Note: the PDK is modified. The flow below ran on IHP SG13G2 with a modified .lib file, in which the cells' delays, pin capacitances and power were randomly rescaled. The results are therefore not those of the original IHP SG13G2. The other PDK files (.lef, .gds, wire RC) are unchanged.

$ cat src/rtl/vga_pkg.sv
// rtl/vga_pkg.sv - shared VGA section type, default 640x480 timing and sizing helpers
package vga_pkg;

  typedef enum logic [1:0] {SYNC, BACKPORCH, ACTIVE, FRONTPORCH} section_t;

  localparam int DEF_H_ACTIVE = 640;
  localparam int DEF_H_FP     = 16;
  localparam int DEF_H_SYNC   = 96;
  localparam int DEF_H_BP     = 48;
  localparam int DEF_V_ACTIVE = 480;
  localparam int DEF_V_FP     = 10;
  localparam int DEF_V_SYNC   = 2;
  localparam int DEF_V_BP     = 33;

  function automatic int line_total(input int active, input int fp, input int sync, input int bp);
    return active + fp + sync + bp;
  endfunction

  // Bits needed to hold the values 0..n-1 (never less than one bit).
  function automatic int cnt_w(input int n);
    return (n <= 2) ? 1 : $clog2(n);
  endfunction

endpackage

$ cat src/rtl/vga_timing_gen.sv
// rtl/vga_timing_gen.sv - horizontal/vertical counters and section state machines
module vga_timing_gen
  import vga_pkg::*;
#(
  parameter int H_ACTIVE = DEF_H_ACTIVE,
  parameter int H_FP     = DEF_H_FP,
  parameter int H_SYNC   = DEF_H_SYNC,
  parameter int H_BP     = DEF_H_BP,
  parameter int V_ACTIVE = DEF_V_ACTIVE,
  parameter int V_FP     = DEF_V_FP,
  parameter int V_SYNC   = DEF_V_SYNC,
  parameter int V_BP     = DEF_V_BP,
  parameter int HW       = cnt_w(line_total(H_ACTIVE, H_FP, H_SYNC, H_BP)),
  parameter int VW       = cnt_w(line_total(V_ACTIVE, V_FP, V_SYNC, V_BP))
)(
  input  logic          clk,
  input  logic          nrst,
  output logic [HW-1:0] h_cnt,
  output logic [VW-1:0] v_cnt,
  output section_t      h_sec,
  output section_t      v_sec,
  output logic          h_wrap
);

  localparam int H_TOTAL = line_total(H_ACTIVE, H_FP, H_SYNC, H_BP);
  localparam int V_TOTAL = line_total(V_ACTIVE, V_FP, V_SYNC, V_BP);

  section_t h_sec_nxt;
  section_t v_sec_nxt;
  logic     v_wrap;

  always_ff @(posedge clk or negedge nrst) begin
    if (!nrst) begin
      h_cnt <= '0;
      v_cnt <= '0;
      h_sec <= SYNC;
      v_sec <= SYNC;
    end else begin
      h_cnt <= h_wrap ? '0 : h_cnt + 1'b1;
      h_sec <= h_sec_nxt;
      v_sec <= v_sec_nxt;
      if (h_wrap)
        v_cnt <= v_wrap ? '0 : v_cnt + 1'b1;
    end
  end

  always_comb begin
    h_sec_nxt = h_sec;
    case (h_sec)
      SYNC:       if (h_cnt == HW'(H_SYNC - 1)) h_sec_nxt = BACKPORCH;
      BACKPORCH:  if (h_cnt == HW'(H_SYNC + H_BP - 1)) h_sec_nxt = ACTIVE;
      ACTIVE:     if (h_cnt == HW'(H_SYNC + H_BP + H_ACTIVE - 1)) h_sec_nxt = FRONTPORCH;
      FRONTPORCH: if (h_wrap) h_sec_nxt = SYNC;
      default:    h_sec_nxt = SYNC;
    endcase
  end

  // Vertical sections only move on the last clock of a line.
  always_comb begin
    v_sec_nxt = v_sec;
    if (h_wrap) begin
      case (v_sec)
        SYNC:       if (v_cnt == VW'(V_SYNC - 1)) v_sec_nxt = BACKPORCH;
        BACKPORCH:  if (v_cnt == VW'(V_SYNC + V_BP - 1)) v_sec_nxt = ACTIVE;
        ACTIVE:     if (v_cnt == VW'(V_SYNC + V_BP + V_ACTIVE - 1)) v_sec_nxt = FRONTPORCH;
        FRONTPORCH: if (v_wrap) v_sec_nxt = SYNC;
        default:    v_sec_nxt = SYNC;
      endcase
    end
  end

  always_comb begin
    h_wrap = (h_cnt == HW'(H_TOTAL - 1));
    v_wrap = (v_cnt == VW'(V_TOTAL - 1));
  end

endmodule

$ cat src/rtl/vga_fb_scanout.sv
// rtl/vga_fb_scanout.sv - VGA scan-out of a 1-bpp SRAM framebuffer with integer upscaling
module vga_fb_scanout
  import vga_pkg::*;
#(
  parameter int          H_ACTIVE = DEF_H_ACTIVE,
  parameter int          H_FP     = DEF_H_FP,
  parameter int          H_SYNC   = DEF_H_SYNC,
  parameter int          H_BP     = DEF_H_BP,
  parameter int          V_ACTIVE = DEF_V_ACTIVE,
  parameter int          V_FP     = DEF_V_FP,
  parameter int          V_SYNC   = DEF_V_SYNC,
  parameter int          V_BP     = DEF_V_BP,
  parameter int          FB_W     = 128,
  parameter int          FB_H     = 96,
  parameter int          SCALE_X  = 5,
  parameter int          SCALE_Y  = 5,
  parameter logic [31:0] FB_BASE  = 32'h3E80
)(
  input  logic        clk,
  input  logic        nrst,
  output logic        rd_req,
  output logic [31:0] rd_addr,
  input  logic        rd_ack,
  input  logic [31:0] rd_data,
  output logic        hsync_n,
  output logic        vsync_n,
  output logic        de,
  output logic        pixel,
  output logic        frame_start,
  output logic        underrun
);

  localparam int HW       = cnt_w(line_total(H_ACTIVE, H_FP, H_SYNC, H_BP));
  localparam int VW       = cnt_w(line_total(V_ACTIVE, V_FP, V_SYNC, V_BP));
  localparam int HA_START = H_SYNC + H_BP;
  localparam int VA_START = V_SYNC + V_BP;
  localparam int WORDS    = FB_W / 32;
  localparam int XW       = cnt_w(FB_W + 1);
  localparam int SXW      = cnt_w(SCALE_X);
  localparam int YW       = cnt_w(FB_H + 1);
  localparam int SYW      = cnt_w(SCALE_Y);
  localparam int IW       = cnt_w(WORDS + 1);

  logic [HW-1:0]  h_cnt;
  logic [VW-1:0]  v_cnt;
  section_t       h_sec;
  section_t       v_sec;
  logic           h_wrap;

  logic [XW-1:0]  fb_x;
  logic [SXW-1:0] rep_x;
  logic [YW-1:0]  fb_y;
  logic [SYW-1:0] rep_y;
  logic [IW-1:0]  idx;
  logic [31:0]    cur, nxt, word;
  logic           cur_valid, nxt_valid, fetch_en, req_live, word_ok;
  logic           line_start, frame_sof, row_vis, in_region, promote, ack_live, issue, ur_set, pix_nxt;
  logic [31:0]    next_addr;

  vga_timing_gen #(
    .H_ACTIVE(H_ACTIVE), .H_FP(H_FP), .H_SYNC(H_SYNC), .H_BP(H_BP),
    .V_ACTIVE(V_ACTIVE), .V_FP(V_FP), .V_SYNC(V_SYNC), .V_BP(V_BP),
    .HW(HW), .VW(VW)
  ) u_timing (
    .clk(clk), .nrst(nrst), .h_cnt(h_cnt), .v_cnt(v_cnt),
    .h_sec(h_sec), .v_sec(v_sec), .h_wrap(h_wrap)
  );

  always_comb begin
    line_start = (h_cnt == '0);
    frame_sof  = line_start && (v_cnt == '0);
    row_vis    = (v_sec == ACTIVE) && (int'(v_cnt) < VA_START + FB_H * SCALE_Y);
    in_region  = row_vis && (h_sec == ACTIVE) && (int'(h_cnt) < HA_START + FB_W * SCALE_X);
    promote    = in_region && (fb_x[4:0] == 5'd0) && (rep_x == '0);
    ack_live   = rd_ack && rd_req && req_live;
    issue      = fetch_en && !line_start && !nxt_valid && !rd_req && (idx < IW'(WORDS));
    ur_set     = fetch_en && promote && !ack_live && !nxt_valid;
    next_addr  = FB_BASE + 32'(fb_y) * 32'(WORDS) + 32'(idx);
  end

  always_ff @(posedge clk or negedge nrst) begin
    if (!nrst) begin
      fb_x  <= '0;
      rep_x <= '0;
      fb_y  <= '0;
      rep_y <= '0;
    end else begin
      if (line_start) begin
        fb_x  <= '0;
        rep_x <= '0;
      end else if (in_region) begin
        if (rep_x == SXW'(SCALE_X - 1)) begin
          rep_x <= '0;
          fb_x  <= fb_x + 1'b1;
        end else begin
          rep_x <= rep_x + 1'b1;
        end
      end
      if (frame_sof) begin
        fb_y  <= '0;
        rep_y <= '0;
      end else if (h_wrap && row_vis) begin
        if (rep_y == SYW'(SCALE_Y - 1)) begin
          rep_y <= '0;
          fb_y  <= fb_y + 1'b1;
        end else begin
          rep_y <= rep_y + 1'b1;
        end
      end
    end
  end

  // req_live tags the outstanding read; once cleared its data is dropped on arrival.
  always_ff @(posedge clk or negedge nrst) begin
    if (!nrst) begin
      rd_req    <= 1'b0;
      rd_addr   <= '0;
      req_live  <= 1'b0;
      fetch_en  <= 1'b0;
      idx       <= '0;
      cur       <= '0;
      nxt       <= '0;
      cur_valid <= 1'b0;
      nxt_valid <= 1'b0;
    end else begin
      if (rd_req && rd_ack) begin
        rd_req <= 1'b0;
      end else if (issue) begin
        rd_req   <= 1'b1;
        rd_addr  <= next_addr;
        req_live <= 1'b1;
      end
      if (line_start) begin
        fetch_en  <= row_vis;
        idx       <= '0;
        cur_valid <= 1'b0;
        nxt_valid <= 1'b0;
        req_live  <= 1'b0;
      end else if (fetch_en) begin
        if (promote) begin
          if (ack_live) begin
            cur       <= rd_data;
            cur_valid <= 1'b1;
            idx       <= idx + 1'b1;
          end else if (nxt_valid) begin
            cur       <= nxt;
            cur_valid <= 1'b1;
            nxt_valid <= 1'b0;
          end else begin
            cur_valid <= 1'b0;
            fetch_en  <= 1'b0;
            req_live  <= 1'b0;
          end
        end else if (ack_live) begin
          nxt       <= rd_data;
          nxt_valid <= 1'b1;
          idx       <= idx + 1'b1;
        end
      end
    end
  end

  // On a promote clock the pixel comes from the word being promoted, not the old cur.
  always_comb begin
    word    = cur;
    word_ok = cur_valid;
    if (promote) begin
      if (ack_live) begin
        word    = rd_data;
        word_ok = 1'b1;
      end else begin
        word    = nxt;
        word_ok = nxt_valid;
      end
    end
    pix_nxt = in_region && fetch_en && word_ok && word[5'd31 - fb_x[4:0]];
  end

  always_ff @(posedge clk or negedge nrst) begin
    if (!nrst) begin
      hsync_n     <= 1'b1;
      vsync_n     <= 1'b1;
      de          <= 1'b0;
      pixel       <= 1'b0;
      frame_start <= 1'b0;
      underrun    <= 1'b0;
    end else begin
      hsync_n     <= (h_sec != SYNC);
      vsync_n     <= (v_sec != SYNC);
      de          <= (h_sec == ACTIVE) && (v_sec == ACTIVE);
      pixel       <= pix_nxt;
      frame_start <= frame_sof;
      if (ur_set)
        underrun <= 1'b1;
      else if (frame_sof)
        underrun <= 1'b0;
    end
  end

endmodule

$ cat config.mk
export PLATFORM = ihp-sg13g2
export DESIGN_NAME = vga_fb_scanout
export DESIGN_NICKNAME = d
export VERILOG_FILES = /design/src/rtl/vga_pkg.sv /design/src/rtl/vga_timing_gen.sv /design/src/rtl/vga_fb_scanout.sv
export SDC_FILE = /design/constraint.sdc
export NUM_CORES = 1
export LEC_CHECK = 0
export BUFFER_PORTS_ARGS = -buffer_cell sg13g2_buf_2
export CAP_MARGIN = 30
export CORE_MARGIN = 20
export CORE_UTILIZATION = 45
export DETAILED_ROUTE_END_ITERATION = 7
export LIB_FILES = /design/modified/sg13g2_stdcell_typ_1p20V_25C.lib
export PLACE_DENSITY_LB_ADDON = 0.1
export SETUP_SLACK_MARGIN = 0.15
export SYNTH_ARGS = -nofsm -noshare
export SYNTH_HDL_FRONTEND = slang
export SYNTH_SLANG_ARGS = --single-unit
$ cat constraint.sdc
create_clock -name clk -period 1 [get_ports clk]
set_clock_uncertainty 0.1 [all_clocks]
set_input_delay 0.05 -clock clk [delete_from_list [all_inputs] [get_ports clk]]
set_output_delay 0.05 -clock clk [all_outputs]
set_load 0.05 [all_outputs]
$ cat ihp-sg13g2_excerpts/config.mk
# Excerpt of ihp-sg13g2/config.mk
# A value set with ?= is a default, which the design's own settings replace.
export DONT_USE_CELLS += \
sg13g2_lgcp_1 \
sg13g2_sighold \
sg13g2_slgcp_1 \
sg13g2_dfrbp_2
export IO_PLACER_V ?= Metal2
export IO_PLACER_H ?= Metal3
export MIN_ROUTING_LAYER    ?= Metal2
export MAX_ROUTING_LAYER    ?= Metal5
$ cat ihp-sg13g2_excerpts/tech.lef
# Excerpt of ihp-sg13g2/lef/sg13g2_tech.lef
LAYER Metal2
  TYPE ROUTING ;
  DIRECTION VERTICAL ;
  PITCH 0.48 ;
  WIDTH 0.20 ;
END Metal2
LAYER Metal3
  TYPE ROUTING ;
  DIRECTION HORIZONTAL ;
  PITCH 0.42 ;
  WIDTH 0.20 ;
END Metal3
LAYER Metal4
  TYPE ROUTING ;
  DIRECTION VERTICAL ;
  PITCH 0.48 ;
  WIDTH 0.20 ;
END Metal4
LAYER Metal5
  TYPE ROUTING ;
  DIRECTION HORIZONTAL ;
  PITCH 0.42 ;
  WIDTH 0.20 ;
END Metal5
# Excerpt of ihp-sg13g2/lef/sg13g2_stdcell.lef
SITE CoreSite
  CLASS CORE ;
  SIZE 0.48 BY 3.78 ;
END CoreSite
$ cat ihp-sg13g2_excerpts/setRC.tcl
# Excerpt of ihp-sg13g2/setRC.tcl
# Resistance in kohm and capacitance in pF, per um of wire. Final timing uses extracted values instead.
set_layer_rc -layer Metal2 -resistance 2.53519E-03 -capacitance 1.69121E-04
set_layer_rc -layer Metal3 -resistance 1.54329E-03 -capacitance 1.82832E-04
set_layer_rc -layer Metal4 -resistance 6.31424E-04 -capacitance 1.66454E-04
set_layer_rc -layer Metal5 -resistance 6.84051E-04 -capacitance 8.57431E-05
set_wire_rc -signal -resistance 2.07259E-03 -capacitance 1.73072E-04
set_wire_rc -clock -resistance 2.48603E-03 -capacitance 1.44812E-04
$ cat ihp-sg13g2_excerpts/modified/cells.lib
/* modified .lib (not the original values) */
/* Excerpt of the modified library that the flow read. It holds, for a selection of cell families,
   the type with the most total area after synthesis of the first run. Some cells of the worst setup
   path after synthesis of the first run are included. Delay tables are given for some arcs of that
   path, cut to the rows and columns near its slews and loads. Where several tables fit an arc's
   edges, the slowest sets its delay; tables that set no delay on this path are left out. The other
   tables are samples, cut to their first index points. Other cells, attributes and tables are
   omitted. */
/* /design/modified/sg13g2_stdcell_typ_1p20V_25C.lib (modified) */
library (sg13g2_stdcell_typ_1p20V_25C) {
  delay_model : table_lookup;
  capacitive_load_unit (1,pf);
  leakage_power_unit : "1pW";
  time_unit : "1ns";
  voltage_unit : "1V";
  nom_voltage : 1.2;
  power_lut_template (POWER_7x7ds1) {
    variable_1 : input_transition_time;
    variable_2 : total_output_net_capacitance;
  }
  lu_table_template (TIMING_DELAY_7x7ds1) {
    variable_1 : input_net_transition;
    variable_2 : total_output_net_capacitance;
  }
  power_lut_template (passive_POWER_7x1ds1) {
    variable_1 : input_transition_time;
  }
  cell (sg13g2_a21oi_1) {
    area : 9.072;
    cell_leakage_power : 106.464;
    pin (Y) {
      direction : "output";
      function : "!((A1*A2)+B1)";
      timing () {
        related_pin : "B1";
        timing_sense : negative_unate;
        timing_type : combinational;
        when : "(A1 * !A2)";
        cell_rise (TIMING_DELAY_7x7ds1) {
          index_1 ("0.0186, 0.0966");
          index_2 ("0.001, 0.0234");
          values ( \
            "0.0261086, 0.10495", \
            "0.0421698, 0.12574" \
          );
        }
      }
    }
    pin (A1) {
      direction : "input";
      capacitance : 0.00250155;
    }
    pin (A2) {
      direction : "input";
      capacitance : 0.00253108;
    }
    pin (B1) {
      direction : "input";
      capacitance : 0.00238898;
    }
  }
  cell (sg13g2_and2_1) {
    area : 9.072;
    cell_leakage_power : 125.225;
    pin (X) {
      direction : "output";
      function : "(A*B)";
    }
    pin (A) {
      direction : "input";
      capacitance : 0.00205947;
    }
    pin (B) {
      direction : "input";
      capacitance : 0.00205426;
    }
  }
  cell (sg13g2_and4_1) {
    area : 14.5152;
    pin (X) {
      direction : "output";
      function : "(A*B*C*D)";
      timing () {
        related_pin : "D";
        timing_sense : positive_unate;
        timing_type : combinational;
        cell_rise (TIMING_DELAY_7x7ds1) {
          index_1 ("0.0966, 0.174");
          index_2 ("0.001, 0.0234, 0.039");
          values ( \
            "0.117333, 0.175594, 0.207374", \
            "0.131703, 0.190695, 0.222468" \
          );
        }
      }
    }
    pin (A) {
      direction : "input";
      capacitance : 0.00191951;
    }
    pin (B) {
      direction : "input";
      capacitance : 0.00202159;
    }
    pin (C) {
      direction : "input";
      capacitance : 0.00201786;
    }
    pin (D) {
      direction : "input";
      capacitance : 0.00202431;
    }
  }
  cell (sg13g2_buf_1) {
    area : 7.2576;
    cell_leakage_power : 109.214;
    pin (X) {
      direction : "output";
      function : "A";
    }
    pin (A) {
      direction : "input";
      capacitance : 0.00158437;
    }
  }
  cell (sg13g2_buf_4) {
    area : 14.5152;
    pin (X) {
      direction : "output";
      function : "A";
      timing () {
        related_pin : "A";
        timing_sense : positive_unate;
        timing_type : combinational;
        cell_fall (TIMING_DELAY_7x7ds1) {
          index_1 ("0.0186, 0.0966, 0.174");
          index_2 ("0.001, 0.0936");
          values ( \
            "0.0611957, 0.124113", \
            "0.0978482, 0.161754", \
            "0.122034, 0.187985" \
          );
        }
      }
    }
    pin (A) {
      direction : "input";
      capacitance : 0.00259151;
    }
  }
  cell (sg13g2_dfrbpq_1) {
    area : 48.9888;
    cell_leakage_power : 336.941;
    pin (Q) {
      direction : "output";
      function : "IQ";
      timing () {
        related_pin : "CLK";
        timing_sense : non_unate;
        timing_type : rising_edge;
        cell_fall (TIMING_DELAY_7x7ds1) {
          index_1 ("0.0186, 0.0966, 0.174");
          index_2 ("0.001, 0.0234");
          values ( \
            "0.092571, 0.125471", \
            "0.115136, 0.148112", \
            "0.130306, 0.163264" \
          );
        }
      }
    }
    pin (CLK) {
      direction : "input";
      capacitance : 0.00193878;
      internal_power () {
        rise_power (passive_POWER_7x1ds1) {
          index_1 ("0.0186, 0.0966, 0.174");
          values ( \
            "0.0132562, 0.0127926, 0.0128243" \
          );
        }
      }
    }
    pin (D) {
      direction : "input";
      capacitance : 0.000993734;
    }
    pin (RESET_B) {
      direction : "input";
      capacitance : 0.00356066;
    }
    ff (IQ,IQN) {
      clear : "RESET_B'";
      clocked_on : "CLK";
      next_state : "D";
    }
  }
  cell (sg13g2_inv_1) {
    area : 5.4432;
    cell_leakage_power : 45.9923;
    pin (Y) {
      direction : "output";
      function : "!(A)";
      timing () {
        related_pin : "A";
        timing_sense : negative_unate;
        timing_type : combinational;
        cell_rise (TIMING_DELAY_7x7ds1) {
          index_1 ("0.0186, 0.0966");
          index_2 ("0.001, 0.0234");
          values ( \
            "0.0111049, 0.0458443", \
            "0.02151, 0.0687847" \
          );
        }
      }
    }
    pin (A) {
      direction : "input";
      capacitance : 0.00289612;
    }
  }
  cell (sg13g2_mux2_1) {
    area : 18.144;
    cell_leakage_power : 231.559;
    pin (X) {
      direction : "output";
      function : "(!S*A0)+(S*A1)";
      timing () {
        related_pin : "A0";
        timing_sense : positive_unate;
        timing_type : combinational;
        cell_rise (TIMING_DELAY_7x7ds1) {
          index_1 ("0.0186, 0.0966, 0.174");
          index_2 ("0.001, 0.0234, 0.039");
          values ( \
            "0.0482127, 0.0913093, 0.118398", \
            "0.0698852, 0.113185, 0.140333", \
            "0.0846331, 0.128478, 0.155713" \
          );
        }
      }
      internal_power () {
        related_pin : "S";
        rise_power (POWER_7x7ds1) {
          index_1 ("0.0186, 0.0966, 0.174");
          index_2 ("0.001, 0.0234, 0.039");
          values ( \
            "0.00943984, 0.00983566, 0.00986426", \
            "0.00934485, 0.0097206, 0.00978134", \
            "0.0093124, 0.00961452, 0.00967858" \
          );
        }
      }
    }
    pin (A0) {
      direction : "input";
      capacitance : 0.00283616;
    }
    pin (A1) {
      direction : "input";
      capacitance : 0.0029423;
    }
    pin (S) {
      direction : "input";
      capacitance : 0.00515132;
    }
  }
  cell (sg13g2_nand2_1) {
    area : 7.2576;
    cell_leakage_power : 64.9965;
    pin (Y) {
      direction : "output";
      function : "!(A*B)";
    }
    pin (A) {
      direction : "input";
      capacitance : 0.00219331;
    }
    pin (B) {
      direction : "input";
      capacitance : 0.00226337;
    }
  }
  cell (sg13g2_nand4_1) {
    area : 10.8864;
    pin (Y) {
      direction : "output";
      function : "!(A*B*C*D)";
      timing () {
        related_pin : "D";
        timing_sense : negative_unate;
        timing_type : combinational;
        cell_fall (TIMING_DELAY_7x7ds1) {
          index_1 ("0.0186, 0.0966");
          index_2 ("0.001, 0.0234, 0.039");
          values ( \
            "0.0472851, 0.148707, 0.21856", \
            "0.0620126, 0.165291, 0.23535" \
          );
        }
      }
    }
    pin (A) {
      direction : "input";
      capacitance : 0.00218198;
    }
    pin (B) {
      direction : "input";
      capacitance : 0.00228786;
    }
    pin (C) {
      direction : "input";
      capacitance : 0.00230209;
    }
    pin (D) {
      direction : "input";
      capacitance : 0.0022795;
    }
  }
  cell (sg13g2_nor2_1) {
    area : 7.2576;
    cell_leakage_power : 89.5574;
    pin (Y) {
      direction : "output";
      function : "!(A+B)";
    }
    pin (A) {
      direction : "input";
      capacitance : 0.00285824;
    }
    pin (B) {
      direction : "input";
      capacitance : 0.00274392;
    }
  }
  cell (sg13g2_nor4_2) {
    area : 21.7728;
    pin (Y) {
      direction : "output";
      function : "!(A+B+C+D)";
      timing () {
        related_pin : "B";
        timing_sense : negative_unate;
        timing_type : combinational;
        cell_rise (TIMING_DELAY_7x7ds1) {
          index_1 ("0.0186, 0.0966");
          index_2 ("0.001, 0.0468");
          values ( \
            "0.0808655, 0.289719", \
            "0.100147, 0.31001" \
          );
        }
      }
    }
    pin (A) {
      direction : "input";
      capacitance : 0.00541335;
    }
    pin (B) {
      direction : "input";
      capacitance : 0.00537413;
    }
    pin (C) {
      direction : "input";
      capacitance : 0.00533174;
    }
    pin (D) {
      direction : "input";
      capacitance : 0.00520193;
    }
  }
  cell (sg13g2_o21ai_1) {
    area : 9.072;
    cell_leakage_power : 78.5168;
    pin (Y) {
      direction : "output";
      function : "!((A1+A2)*B1)";
      timing () {
        related_pin : "A1";
        timing_sense : negative_unate;
        timing_type : combinational;
        cell_rise (TIMING_DELAY_7x7ds1) {
          index_1 ("0.0186, 0.0966");
          index_2 ("0.001, 0.0234");
          values ( \
            "0.0581521, 0.194555", \
            "0.082953, 0.222748" \
          );
        }
      }
      internal_power () {
        related_pin : "B1";
        rise_power (POWER_7x7ds1) {
          index_1 ("0.0186, 0.0966");
          index_2 ("0.001, 0.0234, 0.039");
          values ( \
            "0.00172614, 0.00224959, 0.00224182", \
            "0.00156982, 0.00200902, 0.00204874" \
          );
        }
      }
    }
    pin (A1) {
      direction : "input";
      capacitance : 0.00296696;
    }
    pin (A2) {
      direction : "input";
      capacitance : 0.00293973;
    }
    pin (B1) {
      direction : "input";
      capacitance : 0.00282447;
    }
  }
  cell (sg13g2_or2_1) {
    area : 9.072;
    cell_leakage_power : 122.938;
    pin (X) {
      direction : "output";
      function : "(A+B)";
    }
    pin (A) {
      direction : "input";
      capacitance : 0.00172812;
    }
    pin (B) {
      direction : "input";
      capacitance : 0.00160798;
    }
  }
  cell (sg13g2_or3_1) {
    area : 12.7008;
    pin (X) {
      direction : "output";
      function : "(A+B+C)";
      timing () {
        related_pin : "A";
        timing_sense : positive_unate;
        timing_type : combinational;
        cell_fall (TIMING_DELAY_7x7ds1) {
          index_1 ("0.0186, 0.0966, 0.174");
          index_2 ("0.001, 0.0234");
          values ( \
            "0.0877569, 0.13722", \
            "0.105582, 0.155148", \
            "0.118026, 0.168372" \
          );
        }
      }
    }
    pin (A) {
      direction : "input";
      capacitance : 0.00181596;
    }
    pin (B) {
      direction : "input";
      capacitance : 0.00176934;
    }
    pin (C) {
      direction : "input";
      capacitance : 0.00168216;
    }
  }
  cell (sg13g2_tielo) {
    area : 7.2576;
    cell_leakage_power : 71.153;
    pin (L_LO) {
      direction : "output";
      function : "0";
    }
  }
  cell (sg13g2_xnor2_1) {
    area : 14.5152;
    cell_leakage_power : 247.354;
    pin (Y) {
      direction : "output";
      function : "!(A^B)";
      timing () {
        related_pin : "B";
        timing_sense : positive_unate;
        timing_type : combinational;
        when : "A";
        cell_fall (TIMING_DELAY_7x7ds1) {
          index_1 ("0.0186, 0.0966, 0.174");
          index_2 ("0.001, 0.0234");
          values ( \
            "0.0561131, 0.127288", \
            "0.0810872, 0.154144", \
            "0.0973034, 0.171263" \
          );
        }
      }
    }
    pin (A) {
      direction : "input";
      capacitance : 0.00539692;
    }
    pin (B) {
      direction : "input";
      capacitance : 0.00488478;
    }
  }
}
(results with the modified .lib)
Use of the excerpt's cells after synthesis of the first run
- cells by type (cell type ; number ; area of all instances (um^2)):
    dfrbpq_1 ; 131 ; 6417.5
    mux2_1 ; 45 ; 816.5
    o21ai_1 ; 55 ; 499.0
    a21oi_1 ; 52 ; 471.7
    nand2_1 ; 62 ; 450.0
    buf_1 ; 60 ; 435.5
    and2_1 ; 40 ; 362.9
    nor2_1 ; 44 ; 319.3
    xnor2_1 ; 15 ; 217.7
    buf_4 ; 8 ; 116.1
    nand4_1 ; 10 ; 108.9
    inv_1 ; 18 ; 98.0
    and4_1 ; 4 ; 58.1
    or2_1 ; 5 ; 45.4
    nor4_2 ; 2 ; 43.5
    or3_1 ; 2 ; 25.4
    tielo ; 1 ; 7.3
    other types (16) ; 117 ; 1527.7
    all cells ; 671 ; 12020.4

Cell delays on the worst setup path before layout of the first run
No wires, ideal clock.
- path type: register to register
- launch clock arrival: 0.0000 ns
- arc by arc (cell type ; pins ; edges ; input slew (ns) ; load (pF) ; arc delay (ns) ; arrival at the output (ns)):
    dfrbpq_1 ; CLK->Q ; rise->fall ; 0.0000 ; 0.0025 ; 0.0894 ; 0.0894
    buf_4 ; A->X ; fall->fall ; 0.0112 ; 0.0210 ; 0.0713 ; 0.1607
    or3_1 ; A->X ; fall->fall ; 0.0301 ; 0.0025 ; 0.0937 ; 0.2543
    buf_4 ; A->X ; fall->fall ; 0.0216 ; 0.0110 ; 0.0694 ; 0.3237
    nor4_2 ; B->Y ; fall->rise ; 0.0233 ; 0.0108 ; 0.1265 ; 0.4503
    and4_1 ; D->X ; rise->rise ; 0.1159 ; 0.0094 ; 0.1430 ; 0.5932
    and3_1 ; C->X ; rise->rise ; 0.0446 ; 0.0016 ; 0.0803 ; 0.6735
    buf_1 ; A->X ; rise->rise ; 0.0193 ; 0.0121 ; 0.0808 ; 0.7543
    nand4_1 ; D->Y ; rise->fall ; 0.0576 ; 0.0049 ; 0.0723 ; 0.8266
    xnor2_1 ; B->Y ; fall->fall ; 0.0528 ; 0.0023 ; 0.0713 ; 0.8980
    a21oi_1 ; B1->Y ; fall->rise ; 0.0285 ; 0.0010 ; 0.0281 ; 0.9261
- arrival time: 0.9261 ns
- data required time: 0.8301 ns
- setup slack: -0.0960 ns

(results with the modified .lib)
==> flow_summary.json, run 1 <==
{
  "clkLatencyLatePin_ns": 0.31,
  "routabilityCongestion": 0.5125,
  "setup_ws_ns": -0.02875,
  "first_pass_iters": 5,
  "postRouteAntennaNets": 0,
  "utilization_pct": 62.91,
  "slowest_delay_ns": 0.11,
  "netlist_instances": 671,
  "vias_per_cell": 5.595,
  "start_util_pct": 46.39,
  "fmax_mhz": 972.1,
  "layout_commonest_cell": "dfrbpq_1",
  "synth_seq_cells": 131,
  "worst_slew_pin_slew_ns": 0.1973,
  "hold_violations": 0,
  "worstPathMaxFanout": 6,
  "path_cells": "buf_8 > nor4_2 > nand3_1 > buf_8 > nand3_1 > or2_2 > buf_8 > buf_2 > nand2_1 > o21ai_1",
  "final_cell_mix": "dfrbpq_1 (126), buf_1 (114), buf_2 (91), buf_8 (67), o21ai_1 (55)",
  "htree_levels": 5,
  "p_leak_nw": 823.7,
  "power_mw": 14.26,
  "dp_hpwl_um": 15940,
  "yosys_warnings": 1,
  "endpoint_kind": "flip-flop",
  "grt_max_degree": 17,
  "die_x_um": 203.4,
  "max-cap-violations": 0,
  "coreArea_um2": 25910,
  "fillers": 1275,
  "crit_buf_inv": 4,
  "finalInstanceArea_um2": 16300,
  "cts_made_buffers": 49,
  "syn_area_um2": 12020,
  "critPathKind": "reg -> reg",
  "cp.required_ns": 1.13,
  "crit_family": "simple AND/OR/NAND/NOR gates",
  "area_growth_syn_to_layout_pct": 35.59,
  "rows": 42,
  "ir_drop_v": 0.01874,
  "ys_seq_area_share_pct": 53.39,
  "dieArea_um2": 41390,
  "taps": 0,
  "wl_per_cell_um": 23.68,
  "slowest_stage": "dfrbpq_2",
  "cts_sinks": 131,
  "drive_gt1_share_pct": 24.14,
  "clockRootBuffer": "buf_8",
  "place_area_um2": 13100,
  "start_kind": "flip-flop",
  "grt_usage_pct": 7.023,
  "initialDrtViolationCount": 244,
  "drv_fanout": 1,
  "violations": "max-fanout violations, negative setup slack",
  "slew_violations": 0,
  "hold_path.class": "in -> reg",
  "wirelength_um": 21980,
  "finalNetCount": 961,
  "n_antenna_cell": 0,
  "finalSetupViolCount": 53,
  "fp.dieH_um": 203.4,
  "period_needed_ns": 1.029,
  "grt_pass1_wl_um": 34570,
  "rsz0062_at_grt": "true",
  "port_buffers": 56,
  "grt_overflow": 0,
  "slew_headroom_pct": 92.13,
  "tritoncts": "built",
  "vias": 5192,
  "arrival_ns": 1.16,
  "drcViolationCount": 0,
  "num_io_pins": 74,
  "synth.distinct_cells": 33,
  "crit_top_cell": "buf_8",
  "path_clk_slew_ns": 0.02,
  "status": "finished, violations left",
  "syn_avg_cell_area_um2": 17.91,
  "hold_ws_ns": 0.01781,
  "grt_pass1_vias": 5496,
  "fin_crit_sh_pct": 102.9,
  "antenna_found_initial": 0,
  "clockBufferDepth": 3,
  "powerDensity_nw_per_um2": 874.9
}
## cell usage after synthesis
| cell type | number | area, um^2 |
|---|---|---|
| or2_1 | 5 | 45.36 |
| nor3_1 | 8 | 72.58 |
| nor3_2 | 3 | 48.99 |
| a22oi_1 | 1 | 10.85 |
| nor2_2 | 1 | 10.89 |
| buf_2 | 19 | 172.4 |
| mux2_1 | 45 | 816.5 |
| nor2b_1 | 4 | 36.29 |
| nand3_1 | 22 | 199.6 |
| and4_1 | 4 | 58.06 |
| nand4_1 | 10 | 108.9 |
| xor2_1 | 13 | 188.7 |
| and3_1 | 5 | 63.50 |
| mux4_1 | 10 | 381.0 |
| xnor2_1 | 15 | 217.7 |
| tielo | 1 | 7.258 |
| dfrbpq_1 | 131 | 6418 |
| nor4_1 | 11 | 119.8 |
| buf_1 | 60 | 435.5 |
| nor2_1 | 44 | 319.3 |
| and2_1 | 40 | 362.9 |
| buf_4 | 8 | 116.1 |
| a21oi_1 | 52 | 471.7 |
| nand2_1 | 62 | 450.0 |
| nand3b_1 | 3 | 38.10 |
| a21o_1 | 4 | 50.80 |
| or4_1 | 2 | 29.03 |
| inv_1 | 18 | 97.98 |
| or3_1 | 2 | 25.40 |
| nor4_2 | 2 | 43.55 |
| nand2b_1 | 10 | 90.72 |
| o21ai_1 | 55 | 499.0 |
| a221oi_1 | 1 | 14.52 |
## registers in the layout (all words and copies together), names as in the netlist
register        count
cur                32
nxt                32
rd_addr            11
u_timing.h_cnt     10
u_timing.v_cnt     10
fb_y                7
fb_x                5
idx                 3
rep_x               3
rep_y               3
u_timing.h_sec      2
u_timing.v_sec      2
cur_valid           1
de                  1
fetch_en            1
frame_start         1
hsync_n             1
nxt_valid           1
pixel               1
rd_req              1
req_live            1
underrun            1
vsync_n             1
## routing by layer
layer	wire, um	global-route usage, %
Metal5	0	0
Metal4	316	0
Metal3	8668	10.29
Metal2	12990	18.77
## area by class of cell
type / count / area [um^2] / area share (%)
sequential: 131 / 6427 / 39.43
multi-input combinational: 434 / 4924 / 30.21
timing repair buffer: 275 / 3186 / 19.55
clock buffer: 53 / 1539 / 9.440
tie: 17 / 123.4 / 0.7570
inverter: 18 / 99.79 / 0.6123
## worst register-to-register path, stage by stage (launching register included)
cell      delay, ns
dfrbpq_2       0.11
buf_8          0.07
nor4_2         0.10
nand3_1        0.11
buf_8          0.11
nand3_1        0.02
or2_2          0.10
buf_8          0.09
buf_2          0.08
nand2_1        0.03
o21ai_1        0.04
## final timing paths
path / start / endpoint / slack, ns / depth (start not counted)
setup / recovery: u_timing.h_cnt[2] / cur[23] / -0.03 / 10
hold / removal: rd_ack / cur[22] / 0.02 / 6
setup reg to reg: u_timing.h_cnt[2] / cur[23] / -0.03 / 10
hold reg to reg: rd_addr[8] / rd_addr[8] / 0.07 / 2
max in group asynchronous: nrst / cur[26] / 0.21 / 4
min in group asynchronous: nrst / cur[7] / 0.31 / 3
## cells by family (layout without fill, tap and decap cells)
logic type,Yosys count,in the layout,share of synthesized area [%]
flip-flops,131,131,53.39
multiplexers,55,55,9.962
other,1,17,0.06038
XOR/XNOR,28,28,3.381
AND/OR/NAND/NOR,238,238,17.66
buffers and inverters,105,346,6.838
AO/OA/AOI/OAI,113,113,8.709
## metrics by stage
stage,std cells,worst slack [ns],TNS (ns)
2_1_floorplan,687,-0.03787,-0.1201
3_3_place_gp,807,-0.1309,-4.070
4_1_cts,917,-0.02348,-0.2955
5_1_grt,928,-0.09327,-4.303
6_report,928,-0.02875,-0.6847
3_5_place_dp,807,-0.1576,-6.137
## where the power goes
| group | switching, mW | internal, mW | total, mW |
|---|---|---|---|
| combinational | 0.154 | 0.101 | 0.255 |
| sequential | 0.0000000000000000419 | 8.49 | 8.49 |
| clock | 1.50 | 4.01 | 5.51 |
## timing repair
item | CTS | global route
gates cloned | 0 | 0
resized for setup | 96 | 32
pin swaps | 52 | 19
setup buffers | 23 | 11
hold endpoints to repair | 77 | 0
hold buffers | 34 | 0
endpoints found under the setup margin | 120 | 131
Power figures use the tool's default switching activity.
==> run 2, diff against run 1 <==
Settings changed: CORE_MARGIN 20 to 22, PLACE_DENSITY from default to 0.78, PLACE_DENSITY_LB_ADDON 0.1 to default.
(results with the modified .lib)
==> run 2 against run 1 <==
Via count up 4.3%. The run still ends with max-fanout violations, negative setup slack unresolved. Critical path type unchanged. Worst setup slack got worse by 0.026 ns. Routed wire length grew 7.2%.
==> flow_summary.json, run 2 (synthesis results as in run 1) <==
{
  "p_leak_nw": 891.3,
  "start_kind": "flip-flop",
  "violations": "max-fanout violations, negative setup slack",
  "first_pass_iters": 4,
  "finalNetCount": 956,
  "htree_levels": 5,
  "metal4WireLength_um": 952,
  "ir_drop_v": 0.01407,
  "multiInputGateArea_um2": 4957,
  "drive_gt1_share_pct": 24.49,
  "port_buffers": 56,
  "area_growth_syn_to_layout_pct": 35.95,
  "place_inst": 797,
  "fin_crit_sh_pct": 105.4,
  "tns_ns": -2.091,
  "finalNonFillerCells": 923,
  "antenna_found_initial": 0,
  "grt_pass1_vias": 5621,
  "endpoint_kind": "flip-flop",
  "reg_top3": "cur (32), nxt (32), rd_addr (11)",
  "wirelength_um": 23560,
  "max-cap-violations": 0,
  "finalSetupViolCount": 75,
  "status": "finished, violations left",
  "slew_violations": 0,
  "clockBufferDepth": 3,
  "final_cell_mix": "dfrbpq_1 (123), buf_1 (120), buf_2 (83), buf_8 (62), o21ai_1 (55)",
  "initialDrtViolationCount": 217,
  "worstPathMaxFanout": 8,
  "hold_path.class": "in -> reg",
  "crit_buf_inv": 3,
  "hold_ws_ns": 0.03798,
  "grt_overflow": 0,
  "slowest_delay_ns": 0.16,
  "critPathKind": "reg -> reg",
  "cts_made_buffers": 49,
  "drcViolationCount": 0,
  "period_needed_ns": 1.054,
  "clkLatencyLatePin_ns": 0.32,
  "dp_hpwl_um": 15380,
  "dieArea_um2": 43030,
  "slowest_stage": "nor4_2",
  "wl_metal2_um": 13600,
  "fp.dieH_um": 207.4,
  "seqCellArea_um2": 6432,
  "fillers": 1221,
  "postRouteAntennaNets": 0,
  "path_cells": "or3_1 > nor4_2 > or2_1 > nand2_2 > buf_1 > nand4_1 > buf_8 > buf_16 > mux2_1",
  "die_x_um": 207.4,
  "cp.required_ns": 1.14,
  "arrival_ns": 1.20,
  "routed-wl-metal3_um": 9007,
  "hold_violations": 0,
  "clockRootBuffer": "buf_8",
  "coreArea_um2": 26530,
  "grt_pass1_wl_um": 36630,
  "fmax_mhz": 948.5,
  "routabilityCongestion": 0.5123,
  "taps": 0,
  "slew_headroom_pct": 92.78,
  "crit_family": "simple AND/OR/NAND/NOR gates",
  "cts_sinks": 131,
  "powerDensity_nw_per_um2": 873.6,
  "layout_commonest_cell": "dfrbpq_1",
  "setup_ws_ns": -0.05427,
  "rsz0062_at_grt": "true",
  "wl_per_cell_um": 25.52,
  "worst_slew_pin_slew_ns": 0.1811,
  "path_clk_slew_ns": 0.02,
  "drv_fanout": 1,
  "grt_max_degree": 17,
  "num_io_pins": 74,
  "vias": 5416,
  "grt_usage_pct": 7.380,
  "tritoncts": "built",
  "start_util_pct": 45.31,
  "rows": 43,
  "n_antenna_cell": 0,
  "vias_per_cell": 5.868
}
==> run 2: cell types whose count changed in the layout (fill, tap and decap cells not counted), sizes merged <==
cell,before,now
buf,294,289
==> run 2: per-layer routing <==
layer / part of all wire, % / track usage (%) / vias to the layer above
Metal1: - / - / 2864
Metal2: 58 / 19.86 / 2400
Metal3: 38 / 10.57 / 152
Metal4: 4.0 / 0.1988 / 0
Metal5: 0 / 0 / -
==> run 2: path summary, 6_finish.rpt <==
check                                  start                 to  slack (ns)  cells after the start
setup / recovery           u_timing.v_cnt[3]            nxt[17]       -0.05                      9
hold / removal                        rd_ack             idx[1]        0.04                      6
setup reg to reg           u_timing.v_cnt[3]            nxt[17]       -0.05                      9
hold reg to reg                      cur[10]            cur[10]        0.07                      2
max in group asynchronous               nrst  u_timing.v_cnt[3]        0.21                      4
min in group asynchronous               nrst           rep_y[1]        0.31                      3
==> run 2: layout make-up <==
class                           count  share of cell area, %
Clock buffer                       53                  9.415
Inverter                           18                 0.6106
Multi-Input combinational cell    434                  30.33
Sequential cell                   131                  39.36
Tie cell                           17                 0.7550
Timing Repair Buffer              270                  19.53
==> run 2: per-stage QoR <==
step,instance area [um^2],total power [mW],setup slack (ns),util (%)
6_report,16340,14.28,-0.05427,61.61
3_3_place_gp,13030,8.732,-0.04147,49.12
2_1_floorplan,12670,8.627,-0.03787,-
3_5_place_dp,13030,8.733,-0.09607,49.12
4_1_cts,16030,14.29,-0.01488,60.43
5_1_grt,16340,14.60,-0.1250,61.61
==> run 2: timing repair <==
| action | 4_1_cts | 5_1_grt |
|---|---|---|
| setup endpoints to repair | 112 | 123 |
| setup buffers | 28 | 11 |
| hold buffers | 34 | 0 |
| hold endpoints to repair | 92 | 0 |
| pin swaps | 60 | 18 |
| resized for setup | 99 | 32 |
| gates cloned | 0 | 0 |
==> run 2: worst min-delay path, delay by kind of cell <==
kind	cells	cell delay (ns)
buffers and inverters	2	0.16
AND/OR/NAND/NOR	3	0.16
XOR/XNOR	1	0.07
==> run 2: power by group <==
group                 switching [mW]  internal (mW)
registers      0.0000000000000000357           8.49
clock network                   1.51           4.01
logic                          0.154          0.101
==> run 3, diff against run 2 <==
Settings changed: TNS_END_PERCENT from default to 5.
(results with the modified .lib)
==> run 3 against run 2 <==
The run still ends with max-fanout violations, negative setup slack unresolved. Cell area shrank 4.2%. Maximum frequency down 1.3%. Routed wire length down 4.9%. Global-route usage fell by 0.33 points. Largest power group unchanged.
==> flow_summary.json, run 3 (synthesis results as in run 1) <==
{
  "status": "finished, violations left",
  "violations": "max-fanout violations, negative setup slack",
  "fillers": 1299,
  "dp_hpwl_um": 15730,
  "port_buffers": 56,
  "pwr-share-comb_pct": 1.8,
  "ir_drop_v": 0.01904,
  "wirelength_um": 22410,
  "powerDensity_nw_per_um2": 912.7,
  "grt_pass1_wl_um": 35530,
  "grt_pass1_vias": 5563,
  "rsz0062_at_grt": "true",
  "setup_ws_ns": -0.06856,
  "drive_gt1_share_pct": 20.60,
  "drv_fanout": 1,
  "area_growth_syn_to_layout_pct": 30.28,
  "layout_commonest_cell": "dfrbpq_1",
  "die_x_um": 207.4,
  "metal4WireLength_um": 767,
  "hold_path.class": "in -> reg",
  "rows": 43,
  "grt_usage_pct": 7.051,
  "clockBufferDepth": 3,
  "final_cell_mix": "dfrbpq_1 (125), buf_1 (110), buf_2 (80), nand2_1 (56), o21ai_1 (55)",
  "n_antenna_cell": 0,
  "num_io_pins": 74,
  "initialDrtViolationCount": 251,
  "start_kind": "flip-flop",
  "pwr-share-clk_pct": 38.8,
  "coreArea_um2": 26530,
  "hold_ws_ns": 0.05274,
  "hp-start": "rd_ack",
  "vias": 5268,
  "slew_headroom_pct": 90.70,
  "reg2reg_depth": 8,
  "dieArea_um2": 43030,
  "drcViolationCount": 0,
  "cp.required_ns": 1.14,
  "wl_metal2_um": 12750,
  "p_leak_nw": 918.0,
  "cts_made_buffers": 49,
  "grt_overflow": 0,
  "fp.dieH_um": 207.4,
  "antenna_found_initial": 0,
  "htree_levels": 5,
  "routed-wl-metal3_um": 8894,
  "wl_per_cell_um": 24.95,
  "worst_slew_pin_slew_ns": 0.2331,
  "clkLatencyLatePin_ns": 0.31,
  "pwr-share-seq_pct": 59.4,
  "cts_sinks": 131,
  "r2r-end": "fb_x[3]",
  "min_to": "idx[0]",
  "period_needed_ns": 1.069,
  "tritoncts": "built",
  "fmax_mhz": 935.8,
  "slew_violations": 0,
  "clockRootBuffer": "buf_8",
  "critPathKind": "reg -> reg",
  "postRouteAntennaNets": 0,
  "start_util_pct": 45.31,
  "endpoint_kind": "flip-flop",
  "vias_per_cell": 5.866,
  "utilization_pct": 59.04,
  "reg_top3": "cur (32), nxt (32), rd_addr (11)",
  "max-cap-violations": 0,
  "r2r_setup_slack_ns": -0.07,
  "p_switching_mw": 1.685,
  "worstPathMaxFanout": 4,
  "internal_power_mw": 12.61,
  "fin_crit_sh_pct": 106.9,
  "grt_max_degree": 17,
  "timing.rr.start": "u_timing.v_cnt[5]",
  "finalSetupViolCount": 31,
  "netSwitchingFraction_pct": 11.79,
  "taps": 0,
  "routabilityCongestion": 0.4995,
  "path_clk_slew_ns": 0.02,
  "finalNetCount": 931,
  "first_pass_iters": 4,
  "hold_violations": 0,
  "arrival_ns": 1.21,
  "holdPathStages": 6
}
run 3: cell types whose count changed in the layout (fill, tap and decap cells not counted), moves of 5 or more:
cell | previous run | this run
nor2_1 | 31 | 39
buf_8 | 62 | 49
a21oi_1 | 46 | 52
nand2_2 | 11 | 6
nand2_1 | 51 | 56
nor2_2 | 14 | 6
buf_4 | 0 | 7
buf_16 | 24 | 18
a21oi_2 | 6 | 0
buf_1 | 120 | 110
run 3: final cells by class:
type                            count  area [um^2]  share of cell area [%]
Multi-Input combinational cell    434         4857                   31.02
Timing Repair Buffer              245         2615                   16.70
Tie cell                           17        123.4                  0.7879
Sequential cell                   131         6428                   41.05
Clock buffer                       53         1539                   9.825
Inverter                           18        97.98                  0.6257
run 3: timing repair:
item / 4_1_cts / 5_1_grt
setup buffers: 2 / 6
hold buffers: 34 / 0
setup endpoints to repair: 114 / 119
cloned: 0 / 0
pin swaps: 32 / 24
endpoints found under the hold margin: 91 / 0
resized for setup: 41 / 32
run 3: power groups by stage:
stage | registers, mW | clock network [mW] | logic (mW)
after CTS | 8.49 | 5.57 | 0.250
after global placement | 8.55 | 0 | 0.177
after detailed placement | 8.55 | 0 | 0.181
after global routing | 8.49 | 5.85 | 0.275
after floorplan | 8.56 | 0 | 0.0720
final | 8.49 | 5.54 | 0.256
run 3: how the worst max path moves through the flow:
| stage | start | end | slack (ns) | cells after the start |
|---|---|---|---|---|
| after detailed placement | u_timing.v_cnt[4] | cur[5] | -0.06 | 8 |
| after floorplan | u_timing.v_cnt[6] | fb_x[4] | -0.04 | 8 |
| final | u_timing.v_cnt[5] | fb_x[3] | -0.07 | 8 |
| after global routing | u_timing.v_cnt[8] | fb_x[3] | -0.13 | 8 |
| after CTS | u_timing.v_cnt[5] | cur[21] | -0.02 | 8 |
| after global placement | u_timing.v_cnt[4] | cur[4] | -0.02 | 8 |
run 3: per-stage QoR:
stage | setup TNS, ns | cells | power [mW] | instance area, um^2 | setup slack [ns]
floorplan | -0.1072 | 687 | 8.627 | 12260 | -0.04068
global placement | -0.1642 | 803 | 8.728 | 13040 | -0.02142
detailed placement | -1.393 | 803 | 8.731 | 13040 | -0.06256
CTS | -0.2444 | 892 | 14.31 | 15440 | -0.02210
global route | -4.771 | 898 | 14.62 | 15660 | -0.1314
finish | -0.6020 | 898 | 14.29 | 15660 | -0.06856
run 3: metal layers:
metal / up-vias / global-route usage (%) / part of all wire, %
Metal1: 2810 / - / -
Metal2: 2344 / 18.71 / 57
Metal3: 114 / 10.43 / 40
Metal4: 0 / 0.03139 / 3.4
Metal5: - / 0 / 0
run 3: critical path, stage by stage (launching register included):
cell	delay (ns)
dfrbpq_1	0.11
or3_1	0.10
nor4_2	0.16
o21ai_1	0.11
nor3_2	0.14
buf_1	0.10
nand4_1	0.07
xor2_1	0.08
nor2_1	0.03
